### config.mk
export PLATFORM = asap7
export DESIGN_NAME = qei_speed
export DESIGN_NICKNAME = d
export VERILOG_FILES = /design/src/rtl/qei_speed_pkg.sv /design/src/rtl/qei_speed_window.sv /design/src/rtl/qei_speed.sv
export SDC_FILE = /design/constraint.sdc
export NUM_CORES = 1
export LEC_CHECK = 0
export BUFFER_PORTS_ARGS = -buffer_cell BUFx2_ASAP7_75t_R
export CAP_MARGIN = 20
export CORE_MARGIN = 2
export CORE_UTILIZATION = 25
export CORNER = WC
export CTS_CLUSTER_DIAMETER = 8
export DETAILED_ROUTE_END_ITERATION = 12
export HOLD_SLACK_MARGIN = 15.0
export PLACE_DENSITY = 0.38
export SYNTH_ARGS = -nofsm -noshare
export SYNTH_HDL_FRONTEND = slang
export SYNTH_SLANG_ARGS = --single-unit
### constraint.sdc
# times in ps, capacitances in fF
create_clock -name clk -period 1550 [get_ports clk]
set_input_delay 232.5 -clock clk [delete_from_list [all_inputs] [get_ports clk]]
set_output_delay 232.5 -clock clk [all_outputs]
set_load 3 [all_outputs]
### src/rtl/qei_speed_pkg.sv
// Shared configuration for the QEI speed estimator: system clock, counter width,
// sampling rate, averaging window and output width used by the top-level instance.
package qei_speed_pkg;

  localparam int CLK_FREQ          = 48000000;
  localparam int QEI_NBITS         = 16;
  localparam int SPEED_SAMPLE_FREQ = 1000;
  localparam int SPEED_AVG_LOG2    = 2;
  localparam int SPEED_BITS        = 16;

endpackage

### src/rtl/qei_speed_window.sv
// Moving-average window: ring of the last 2^avgLog2 deltas with a running sum.
// sum/full present the window state including this cycle's push, so the caller can register them directly.
module qei_speed_window #(
  parameter int nBits   = 16,
  parameter int avgLog2 = 2
) (
  input  logic                             clk,
  input  logic                             clr,
  input  logic                             push,
  input  logic signed [nBits-1:0]          delta,
  output logic signed [nBits+avgLog2-1:0]  sum,
  output logic                             full
);

  localparam int DEPTH = 1 << avgLog2;
  localparam int PW    = (avgLog2 > 0) ? avgLog2 : 1;
  localparam int FW    = avgLog2 + 1;
  localparam int SW    = nBits + avgLog2;
  localparam logic [FW-1:0] FULLCNT = FW'(DEPTH);

  logic signed [nBits-1:0] ring [DEPTH];
  logic [PW-1:0]           wrPtr;
  logic [FW-1:0]           fill;
  logic [FW-1:0]           fillNext;
  logic signed [SW-1:0]    sumQ;
  logic signed [SW-1:0]    sumNext;
  logic signed [SW-1:0]    deltaExt;
  logic signed [SW-1:0]    oldExt;

  always_comb begin
    deltaExt = delta;
    oldExt   = ring[wrPtr];
    sumNext  = sumQ;
    fillNext = fill;
    if (push) begin
      // The entry being overwritten leaves the window as the new delta enters it.
      sumNext = sumQ + deltaExt - oldExt;
      if (fill != FULLCNT) fillNext = fill + FW'(1);
    end
  end

  always_ff @(posedge clk) begin
    if (clr) begin
      sumQ  <= '0;
      fill  <= '0;
      wrPtr <= '0;
      for (int i = 0; i < DEPTH; i++) ring[i] <= '0;
    end else if (push) begin
      ring[wrPtr] <= delta;
      wrPtr       <= (DEPTH == 1) ? '0 : wrPtr + PW'(1);
      sumQ        <= sumNext;
      fill        <= fillNext;
    end
  end

  assign sum  = sumNext;
  assign full = (fillNext == FULLCNT);

endmodule

### src/rtl/qei_speed.sv
// Speed estimator: samples the wrapping QEI position at a fixed rate, averages the
// signed per-sample delta over a window and emits a saturated speed with a valid strobe.
module qei_speed
  import qei_speed_pkg::*;
#(
  parameter int clkFreq    = CLK_FREQ,
  parameter int sampleFreq = SPEED_SAMPLE_FREQ,
  parameter int nBits      = QEI_NBITS,
  parameter int avgLog2    = SPEED_AVG_LOG2,
  parameter int sBits      = SPEED_BITS
) (
  input  logic                     clk,
  input  logic                     rst,
  input  logic                     en,
  input  logic                     clr,
  input  logic [nBits-1:0]         pos,
  output logic signed [sBits-1:0]  speed,
  output logic                     valid,
  output logic                     ovf
);

  localparam int DIV = clkFreq / sampleFreq;
  localparam int CW  = $clog2(DIV);
  localparam int SW  = nBits + avgLog2;
  localparam logic signed [SW-1:0] SMAX = SW'((2 ** (sBits - 1)) - 1);
  localparam logic signed [SW-1:0] SMIN = SW'(-(2 ** (sBits - 1)));

  logic [CW-1:0]           tickCnt;
  logic                    tick;
  logic                    primed;
  logic                    push;
  logic                    winClr;
  logic                    winFull;
  logic [nBits-1:0]        posPrev;
  logic signed [nBits-1:0] delta;
  logic signed [SW-1:0]    winSum;
  logic signed [SW-1:0]    avg;
  logic signed [sBits-1:0] satVal;
  logic                    clip;

  assign tick   = en && (tickCnt == CW'(DIV - 1));
  assign winClr = rst || clr;
  // The priming tick only captures a reference position; it carries no delta.
  assign push   = tick && primed && !winClr;
  // Modular subtraction makes a counter wrap look like a small step.
  assign delta  = $signed(pos - posPrev);
  assign avg    = winSum >>> avgLog2;

  always_comb begin
    clip   = 1'b0;
    satVal = avg[sBits-1:0];
    if (avg > SMAX) begin
      clip   = 1'b1;
      satVal = SMAX[sBits-1:0];
    end else if (avg < SMIN) begin
      clip   = 1'b1;
      satVal = SMIN[sBits-1:0];
    end
  end

  qei_speed_window #(
    .nBits   (nBits),
    .avgLog2 (avgLog2)
  ) u_window (
    .clk   (clk),
    .clr   (winClr),
    .push  (push),
    .delta (delta),
    .sum   (winSum),
    .full  (winFull)
  );

  always_ff @(posedge clk) begin
    if (rst || clr) begin
      tickCnt <= '0;
      primed  <= 1'b0;
      posPrev <= '0;
      speed   <= '0;
      valid   <= 1'b0;
      ovf     <= 1'b0;
    end else begin
      valid <= 1'b0;
      if (en) tickCnt <= tick ? '0 : tickCnt + CW'(1);
      if (tick) begin
        posPrev <= pos;
        primed  <= 1'b1;
      end
      if (push && winFull) begin
        speed <= satVal;
        valid <= 1'b1;
        if (clip) ovf <= 1'b1;
      end
    end
  end

endmodule

# Yosys cells after proc, flatten, opt, wreduce, memory -nomap -nowiden
# Memory sizes are Yosys's and may differ from the RTL's. A register that Yosys moved wholly into a read port is not among the register bits.
# Cells that the tools add are included.
# word_totals
ff_bits,74
ramBits,64
input_bits,20
out_inout_bits,18
wordCells,48
n_memories,1
# mem_list
name,depth,width,rd,rd_ports_with_merged_regs,write_ports,line,text
u_window.ring,4,16,1,1,4,qei_speed_window.sv:21,logic signed [nBits-1:0] ring [DEPTH];
# classes
add_sub_neg,6
n_lt_le_gt_ge,2
n_eq_ne,3
muxes,19
n_reduce_logical,8
# op_table
cell,n
$mux W16,4
$add A18 B16 Y18,1
$mux W18,1
$sub A18 B16 Y18,1
$add A16 B1 Y16 const B,1
$eq A16 B16 Y1 const B,1
$gt A16 B16 Y1 const B,1
$lt A16 B16 Y1 const B,1
$reduce_or A16 Y1,1
$sub A16 B16 Y16,1
$mux W1,9
$mux W2,3
$mux W3,2
$logic_and A1 B1 Y1,4
$add A3 B1 Y3 const B,1
$eq A3 B3 Y1 const B,1
$ne A3 B3 Y1 const B,1
$add A2 B1 Y2 const B,1
$reduce_and A2 Y1,1
$logic_not A1 Y1,1
$logic_or A1 B1 Y1,1

# Logic depth before layout (Yosys ltp)
# Gate-level depths: netlist of the first run.
# logic_depth
ltp_word,9
mapped_depth,21

# Cells and area by module
# From an unflattened synthesis of the first run, not the netlist that was laid out.
# hier_totals
hier_cells,978
area_unflattened_um2,121.933
# by_module_without_submodules
module,instances,cells_per_inst,area_per_inst_um2,seq_area_each_um2
qei_speed_window,1,649,79.388,25.952
qei_speed,1,329,42.544,14.580

# Worst setup path after synthesis of the first run
# No wires, ideal clock.
# synth_timing
path_type,input -> register
startpoint,input pos[0]
endpoint,register speed[15]
setup_time_ps,30.0
t_arrival_ps,1084.1
t_required_ps,1520.0
setup_slack_ps,435.8
cell_stages,19
n_path_buf,0
cell_sequence,NOR2x1 FAx1 MAJx2 AO21x1 AO21x1 AO21x1 OA211x2 OA222x2 AOI211x1 XOR2x2 FAx1 XOR2x2 NAND2x1 AO21x1 AO21x1 XNOR2x2 XNOR2x2 XOR2x2 AOI21x1
# synth_between
elab_chain_cells,7
word_cells_on_any_way,8
# synth_lines
element,line,text
"start, declared",qei_speed.sv:16,"input logic [nBits-1:0] pos,"
$sub A16 B16 Y16 (*),qei_speed.sv:46,assign delta = $signed(pos - posPrev);
$add A18 B16 Y18 (*),qei_speed_window.sv:37,sumNext = sumQ + deltaExt - oldExt;
$sub A18 B16 Y18 (*),qei_speed_window.sv:37,
$mux W18 (*),qei_speed_window.sv:35,if (push) begin
$lt A16 B16 Y1,qei_speed.sv:55,end else if (avg < SMIN) begin
$mux W16,qei_speed.sv:55,
$mux W16 (*),qei_speed.sv:52,if (avg > SMAX) begin
"end signal, assigned",qei_speed.sv:89,speed <= satVal;
"end, declared",qei_speed.sv:17,"output logic signed [sBits-1:0] speed,"
# Every way passes the cells marked *; elsewhere a longest branch is shown, timed or not.
# A chain may end at the register's enable or synchronous reset.

# Final worst setup path of the first run
# Same ends and word-level chain as after synthesis.

==> results.env, run 1 <==
TIMING.CRITICAL_PATH.MODE_CELL='AO21x1_ASAP7_75t_R'
SYNTH_CELL_TYPES=42
CP_MAX_FO=5
TRITONCTS.NUM_BUFFERS=17
SYN_TO_FINAL_GROWTH_PCT=8.568
GRT_PASS1_VIAS=6678
PEAKVDDDROP_mV=1.439
INITIAL_UTILIZATION_PCT=25.48
FINAL_NUMBER_OF_SETUP_VIOLATING_ENDPOINTS=0
PORT-BUFFER-COUNT=36
CTS_SINK_COUNT=139
ROUTE.FINAL.WIRE_LENGTH_UM=2547
MAPPEDNETLISTAREA_UM2=117.1
GRT_SETUP_UNREPAIRED='false'
HPWLAFTERDP_UM=1775
FIN_SKEW_PS=8.961
DRT_PRE_ANTENNA_ITERS=3
PLACEABLECOREAREA_UM2=459.6
AVGSYNTHCELLAREA_UM2=0.1333
CRIT_REQUIRED_PS=1631
DETAILROUTE.WIRELENGTH.M4_UM=127
MAX_STAGE_DELAY_PS=130
STATIC-LEAKAGE-POWER_nW=1704
FINALHOLDWORSTSLACK_PS=77.73
GRT_MAX_DEGREE=76
OVERFLOW_AFTER_GRT=0
STATUS='completed'
GRT_UTIL_ALL_LAYERS_PCT=4.795
NUM_ANTENNA_CELLS=0
SYNTHESIS.YOSYS.WARNINGS=1
DRC=0
CTS.REPAIR_TIMING.SETUP_BUFFER_COUNT=0
BOUNDARYPINS=38
DETAILED_ROUTE_VIAS_PER_INSTANCE=7.027
M3WIRELENGTH_UM=1160
CRIT_SLOWEST_CELL='FAx1_ASAP7_75t_R'
POST_CTS_RESIZED=0
MAX_SLEW.WORST_PIN.SLEW_PS=224.1
DRT-M2-WL_UM=1226
FINALHOLDVIOLCOUNT=0
NUM-NETS-FINAL=898
CRIT_PATH_START_KIND='input port'
SYNTH.YOSYS.SEQ_AREA_SHARE_PCT=34.62
PLACEMENT_ROWS=79
CTS-ROOT-BUF='BUFx8_ASAP7_75t_R'
MIN_DELAY_PATH_DEPTH=1
WL_PER_CELL_UM=2.475
CRIT_PATH_CELLS='BUFx2 > NOR2x1 > FAx1 > MAJx2 > AO21x1 > AO21x1 > AO21x1 > OA211x2 > OA222x2 > AOI211x1 > XOR2x2 > FAx1 > XOR2x2 > NAND2x1 > AO21x1 > AO21x1 > XNOR2x2 > XNOR2x2 > XOR2x2 > AOI21x1'
TIMING_MAX_TRANSITION_VIOLATIONS_FINAL=0
LAYOUT_WORST_PATH_CYCLE_SHARE_PCT=70.61
MAXCAPVIOLCOUNT=0
DRT_ITER0_MARKERS=133
DIE_Y_UM=25.64
NUMBER_OF_CELL_INSTANCES_ON_THE_WORST_REGISTER_TO_REGISTER_PATH=19
CRIT_PATH_END_KIND='flip-flop'
DIE_WIDTH_UM=25.64
FINALSETUPTNS_PS=0
PATH_DEPTH=20
WORST_HOLD_PATH_TYPE='reg2reg'
CLK_TRANSITION_REPORTED_PATHS_PS=19
SYNTH_NETS=918
DPL-INSTANCE-AREA_UM2=118.1
GRT_FIRST_PASS_WIRELENGTH_UM=3876
CORE_UTIL_FINAL_PCT=27.66
YS_FF_LATCH=139
CTS_MAX_PATH_BUFFERS=2
FINAL.MIN_CLOCK_PERIOD_PS=1094
FMAX_MHz=913.7
DIEAREA_UM2=657.4
MAX_SLEW_MARGIN_PCT=29.98
CTSHTREEMAXLEVEL=4
YS_ASYNC_SR_FRACTION_PCT=0
PWR_DENSITY_CELL_nW_PER_UM2=1899
SYNTH_TOP_FLOP_CELL='DFFHQNx1_ASAP7_75t_R'
ROUTE.VIAS.TOTAL=7231
SHARE_OF_LAYOUT_CELLS_ABOVE_DRIVE_STRENGTH_1_PCT=36.62
CTS_TREE='done'
CRITICAL_PATH_BUF_INV_COUNT=1
ARRIVAL_TIME_OF_DATA_AT_THE_CRITICAL_PATH_ENDPOINT_PS=1175
POSTROUTEANTENNANETS=0
CLK_LATENCY_PS=115
SYNTHCELLS=878
TIMING_WORST_SETUP_PATH_TYPE='in2reg'
PLACE_CONGESTION=0.5295
FINAL_CELL_AREA_UM2=127.1
PATH_DELAY_FAMILY='compound AO/OA/AOI/OAI gates'
CTS_HOLD_REPAIR.BUFFERS=0
-- area by class of cell --
class	instances	area [um2]
flip-flops and latches	139	40.55
fillers	2039	332.5
well taps	158	4.607
clock inverters	5	0.9331
multi-input cells	590	66.63
inverters	61	2.683
tie cells	1	0.04374
repair buffers	48	3.558
clock buffers	27	8.106
-- layout by cell type (no fill, tap or decap), types with 4 or more instances in the layout --
master                count
OA211x2_ASAP7_75t_R      58
DFFHQNx1_ASAP7_75t_R    138
AOI21x1_ASAP7_75t_R       7
OA21x2_ASAP7_75t_R       17
BUFx16f_ASAP7_75t_R      16
MAJx2_ASAP7_75t_R        18
INVx1_ASAP7_75t_R        60
OAI22x1_ASAP7_75t_R      17
OAI21x1_ASAP7_75t_R      65
OR2x2_ASAP7_75t_R        31
AND3x1_ASAP7_75t_R       23
BUFx24_ASAP7_75t_R        4
BUFx10_ASAP7_75t_R        4
XOR2x2_ASAP7_75t_R       30
AO21x1_ASAP7_75t_R       54
NAND2x1_ASAP7_75t_R      64
AND4x1_ASAP7_75t_R        7
FAx1_ASAP7_75t_R         20
XNOR2x2_ASAP7_75t_R      35
AND2x2_ASAP7_75t_R       36
NOR2x1_ASAP7_75t_R       16
OR5x1_ASAP7_75t_R         6
BUFx2_ASAP7_75t_R        46
OR3x1_ASAP7_75t_R        59
-- routing by layer --
layer	GRT usage [%]	vias to the layer above	share of wire, %
M1	-	2894	-
M5	0.9595	0	1.3
M4	1.694	30	5.0
M2	11.97	4109	48
M7	0	-	0
M6	0	0	0
M3	8.825	198	46
-- final timing paths --
path | startpoint | end | slack [ps]
min reg2reg | u_window.ring[3][2]$_DFFE_PP_ | u_window.ring[3][2]$_DFFE_PP_ | 78
min | u_window.ring[3][2]$_DFFE_PP_ | u_window.ring[3][2]$_DFFE_PP_ | 78
max | pos[0] | speed[15]$_SDFFE_PP0P_ | 456
max reg2reg | posPrev[1]$_SDFFE_PP0P_ | speed[15]$_SDFFE_PP0P_ | 507
-- flip-flops by register name, summed over array words and instances (netlist names), named ones only --
register and flops:
posPrev 16, valid 1, u_window.fill 3, tickCnt 16, u_window.wrPtr 2, u_window.sumQ 18, u_window.ring 64, speed 16
primed 1
-- Yosys cell counts (20+ instances only) --
cell	n	area share, %
BUFx2_ASAP7_75t_R	65	4.0
OA211x2_ASAP7_75t_R	58	5.8
OAI21x1_ASAP7_75t_R	65	6.5
NAND2x1_ASAP7_75t_R	64	4.8
AND2x2_ASAP7_75t_R	36	2.7
OR3x1_ASAP7_75t_R	59	4.4
XOR2x2_ASAP7_75t_R	30	4.1
FAx1_ASAP7_75t_R	20	3.5
AND3x1_ASAP7_75t_R	23	1.7
DFFHQNx1_ASAP7_75t_R	139	35
INVx1_ASAP7_75t_R	60	2.2
XNOR2x2_ASAP7_75t_R	35	4.8
OR2x2_ASAP7_75t_R	31	2.3
AO21x1_ASAP7_75t_R	54	4.0
-- report_power, final --
group	total, mW	internal [mW]	leakage [nW]	switching (mW)
sequential	0.0845	0.0841	348	0.0000410
combinational	0.0256	0.0121	1170	0.0124
clock	0.131	0.0898	186	0.0414
-- cell families (layout without fill, tap and decap cells) --
| family | Yosys count | count (layout) | synth area share [%] |
|---|---|---|---|
| other cells | 1 | 1 | 0.03736 |
| xor+xnor | 65 | 65 | 8.904 |
| compound gates | 235 | 235 | 22.89 |
| fa+ha+maj | 38 | 38 | 5.504 |
| flops | 139 | 139 | 34.62 |
| simple gates | 252 | 252 | 19.61 |
| buf+inv | 148 | 141 | 8.431 |
-- worst reg2reg max path, stage by stage, from the launching register on --
cell	delay [ps]
DFFHQNx1_ASAP7_75t_R	93
INVx1_ASAP7_75t_R	34
FAx1_ASAP7_75t_R	45
MAJx2_ASAP7_75t_R	55
AO21x1_ASAP7_75t_R	34
AO21x1_ASAP7_75t_R	42
AO21x1_ASAP7_75t_R	40
OA211x2_ASAP7_75t_R	59
OA222x2_ASAP7_75t_R	53
AOI211x1_ASAP7_75t_R	25
XOR2x2_ASAP7_75t_R	64
FAx1_ASAP7_75t_R	131
XOR2x2_ASAP7_75t_R	80
NAND2x1_ASAP7_75t_R	22
AO21x1_ASAP7_75t_R	35
AO21x1_ASAP7_75t_R	38
XNOR2x2_ASAP7_75t_R	46
XNOR2x2_ASAP7_75t_R	59
XOR2x2_ASAP7_75t_R	43
AOI21x1_ASAP7_75t_R	17
-- through the flow --
step / setup WS, ps / instances / power, mW
2_1_floorplan: 435.8 / 878 / 0.1095
3_3_place_gp: 344.9 / 997 / 0.1132
3_5_place_dp: 333.5 / 997 / 0.1131
4_1_cts: 449.9 / 1029 / 0.2441
5_1_grt: 416.6 / 1029 / 0.2483
6_report: 455.6 / 1029 / 0.2414
Power figures use the tool's default switching activity.
==> inputs of run 2 (changes only) <==
--- a/config.mk
+++ b/config.mk
@@ -13,7 +13,7 @@
 export CTS_CLUSTER_DIAMETER = 8
 export DETAILED_ROUTE_END_ITERATION = 12
 export HOLD_SLACK_MARGIN = 15.0
-export PLACE_DENSITY = 0.38
+export PLACE_DENSITY = 0.4
 export SYNTH_ARGS = -nofsm -noshare
 export SYNTH_HDL_FRONTEND = slang
 export SYNTH_SLANG_ARGS = --single-unit
==> constraint.sdc (replaced) <==
# times in ps, capacitances in fF
create_clock -name clk -period 904 [get_ports clk]
set_input_delay 135.6 -clock clk [delete_from_list [all_inputs] [get_ports clk]]
set_output_delay 135.6 -clock clk [all_outputs]
set_load 3 [all_outputs]
==> run 2 against run 1 <==
The run now ends with negative setup slack unresolved. First-iteration DRC count is 13% higher. Via count up 8.5%. Routed wire length grew 3.9%. Sequential share of layout area is 2.1 points lower. Hold slack worse by 3.6 ps. Critical path type is now reg2reg. Largest cell class unchanged.
==> results.env, run 2 (synthesized netlist as in run 1, its figures left out) <==
TIMING.CRITICAL_PATH.MODE_CELL='AO21x1_ASAP7_75t_R'
TIMING_WORST_SETUP_PATH_TYPE='reg2reg'
CRIT_PATH_END_KIND='flip-flop'
CRIT_SLOWEST_CELL='DFFHQNx1_ASAP7_75t_R'
POWER_REPORT.INTERNAL_TOTAL_mW=0.3199
P_CLK_SHARE_PCT=52.2
FF2FF_SETUP_SLACK_PS=-40
TRITONCTS.NUM_BUFFERS=17
OVERFLOW_AFTER_GRT=0
DIE_Y_UM=25.64
NUMBER_OF_CELLS_AFTER_DETAILED_PLACEMENT=1112
CORE_UTIL_FINAL_PCT=29.63
NET-SWITCHING-POWER_mW=0.09126
CRIT_PATH_START_KIND='flip-flop'
CP_MAX_FO=3
ARRIVAL_TIME_OF_DATA_AT_THE_CRITICAL_PATH_ENDPOINT_PS=1033
MAX_SLEW_MARGIN_PCT=27.70
FMAX_MHz=1060
PLACE_CONGESTION=0.5307
TIMING_MAX_TRANSITION_VIOLATIONS_FINAL=0
MOSTFREQUENTLAYOUTCELLS='BUFx2_ASAP7_75t_R (146), DFFHQNx1_ASAP7_75t_R (138), OAI21x1_ASAP7_75t_R (65)'
LAYOUT_WORST_PATH_CYCLE_SHARE_PCT=104.4
PLACE_WS_PS=-142.3
FAILED_CHECKS='negative setup slack'
STATIC-LEAKAGE-POWER_nW=1863
CTS_MAX_PATH_BUFFERS=2
FINALSETUPTNS_PS=-113.1
STATUS='complete, but fails checks'
ROUTE.VIAS.TOTAL=7843
POSTROUTEANTENNANETS=0
M3WIRELENGTH_UM=1206
PORT-BUFFER-COUNT=36
DETAILROUTE.WIRELENGTH.M4_UM=129
LARGEST_REG_FLOPS=64
MAX_STAGE_DELAY_PS=89
MAXCAPVIOLCOUNT=0
SYN_TO_FINAL_GROWTH_PCT=16.30
GRT_UTIL_ALL_LAYERS_PCT=4.987
CTS_TREE='done'
PWR_DENSITY_CELL_nW_PER_UM2=3033
ROUTE.FINAL.WIRE_LENGTH_UM=2647
BOUNDARYPINS=38
CTS_HOLD_REPAIR.BUFFERS=0
SWITCHING_POWER_SHARE_OF_THE_TOTAL_PCT=22.10
POWER_FRAC_COMB_PCT=12.7
WL_PER_CELL_UM=2.296
DIEAREA_UM2=657.4
CTS_SINK_COUNT=139
CTSHTREEMAXLEVEL=4
NUM-NETS-FINAL=1022
DRC=0
DETAILED_ROUTE_VIAS_PER_INSTANCE=6.802
NUM_ANTENNA_CELLS=0
GRT_SETUP_UNREPAIRED='true'
SHARE_OF_LAYOUT_CELLS_ABOVE_DRIVE_STRENGTH_1_PCT=44.92
WORST_SLACK_PS=-39.65
GRT_MAX_DEGREE=39
FIN_SKEW_PS=9.467
CTS-ROOT-BUF='BUFx8_ASAP7_75t_R'
FINAL_NUMBER_OF_SETUP_VIOLATING_ENDPOINTS=6
GRT_PASS1_VIAS=7167
TOTAL_POWER_mW=0.4130
TOP_REGS='u_window.ring (64), u_window.sumQ (18)'
PEAKVDDDROP_mV=1.496
HPWLAFTERDP_UM=1935
FINAL.MIN_CLOCK_PERIOD_PS=943.6
CLK_TRANSITION_REPORTED_PATHS_PS=19
INITIAL_UTILIZATION_PCT=25.48
DRT_ITER0_MARKERS=150
DRT-M2-WL_UM=1278
DIE_WIDTH_UM=25.64
WORST_HOLD_PATH_TYPE='in2reg'
PLACEABLECOREAREA_UM2=459.6
CRIT_PATH_CELLS='BUFx3 > OA211x2 > OR3x1 > AO21x1 > AO21x1 > BUFx3 > AO21x1 > XNOR2x2 > FAx1 > BUFx3 > XOR2x2 > AND4x1 > OAI21x1 > OA211x2 > AO21x1 > XNOR2x2 > XNOR2x2 > XOR2x2 > AOI21x1'
FINALHOLDVIOLCOUNT=0
PLACEMENT_ROWS=79
CRIT_REQUIRED_PS=993
MAX_SLEW.WORST_PIN.SLEW_PS=231.4
CLK_LATENCY_PS=116
POWER.SHARE.SEQUENTIAL_PCT=35.0
INSTANCES_NO_FILL=1153
REGMOSTFLOPS='u_window.ring'
DRT_PRE_ANTENNA_ITERS=4
LAYOUT.CELLS.MOST_COMMON='BUFx2_ASAP7_75t_R'
GRT_FIRST_PASS_WIRELENGTH_UM=4072
-- run 2: cell types whose count changed in the layout (fill, tap and decap cells not counted), moves of 2 or more --
cell                      previous run  this run
AO22x2_ASAP7_75t_R                   0         2
BUFx3_ASAP7_75t_R                    1        22
BUFx6f_ASAP7_75t_R                   0         5
AO22x1_ASAP7_75t_R                   3         1
BUFx4f_ASAP7_75t_R                   2         4
BUFx2_ASAP7_75t_R                   46       146
CKINVDCx5p33_ASAP7_75t_R             2         0
-- run 2: through the flow --
step	hold slack (ps)	area (um2)
after global routing	69.46	136.2
after CTS	69.31	136.0
final	74.15	136.2
after detailed placement	77.26	127.1
after global placement	76.63	127.1
after floorplan	74.70	117.3
-- run 2: layer usage --
metal / part of all wire [%] / global-route usage, %
M2: 48 / 12.63
M3: 46 / 9.163
M4: 4.9 / 1.671
M5: 1.2 / 0.9170
M6: 0 / 0
M7: 0 / 0
-- run 2: path summary, 6_finish.rpt --
check / endpoint / from / cells after the start
worst max-delay path: speed[15]$_SDFFE_PP0P_ / posPrev[1]$_SDFFE_PP0P_ / 19
worst min-delay path: tickCnt[0]$_SDFFE_PP0P_ / en / 4
worst max register to register: speed[15]$_SDFFE_PP0P_ / posPrev[1]$_SDFFE_PP0P_ / 19
worst min register to register: u_window.ring[3][13]$_DFFE_PP_ / u_window.ring[3][13]$_DFFE_PP_ / 1
-- run 2: final cells by class --
cell class / instances / area [um2]
clock buffer: 29 / 7.975
tap: 158 / 4.607
timing repair buffer: 172 / 13.22
multi-input combinational: 590 / 66.78
tie: 1 / 0.04374
clock inverter: 3 / 0.2916
inverter: 61 / 2.697
fill: 2085 / 323.4
sequential: 139 / 40.55
-- run 2: what timing repair did --
| item | in CTS | in global routing |
|---|---|---|
| hold endpoints to repair | 0 | 0 |
| pin swaps | 18 | 0 |
| setup endpoints to repair | 11 | 15 |
| resized for setup | 6 | 1 |
| setup buffers | 8 | 2 |
-- run 2: power by group through the flow --
stage | sequential (mW) | combinational (mW) | clock [mW]
2_1_floorplan | 0.149 | 0.0379 | 0
3_3_place_gp | 0.149 | 0.0525 | 0
3_5_place_dp | 0.149 | 0.0524 | 0
4_1_cts | 0.145 | 0.0530 | 0.220
5_1_grt | 0.144 | 0.0555 | 0.225
6_report | 0.145 | 0.0526 | 0.216
-- run 2: critical path: cells and delay by family, from the launching register on --
kind,cells,cell delay (ps)
AO/OA/AOI/OAI,8,297
XOR/XNOR,5,248
buffers and inverters,3,113
AND/OR/NAND/NOR,2,95
flip-flops,1,89
adder cells (fa/ha/maj),1,73
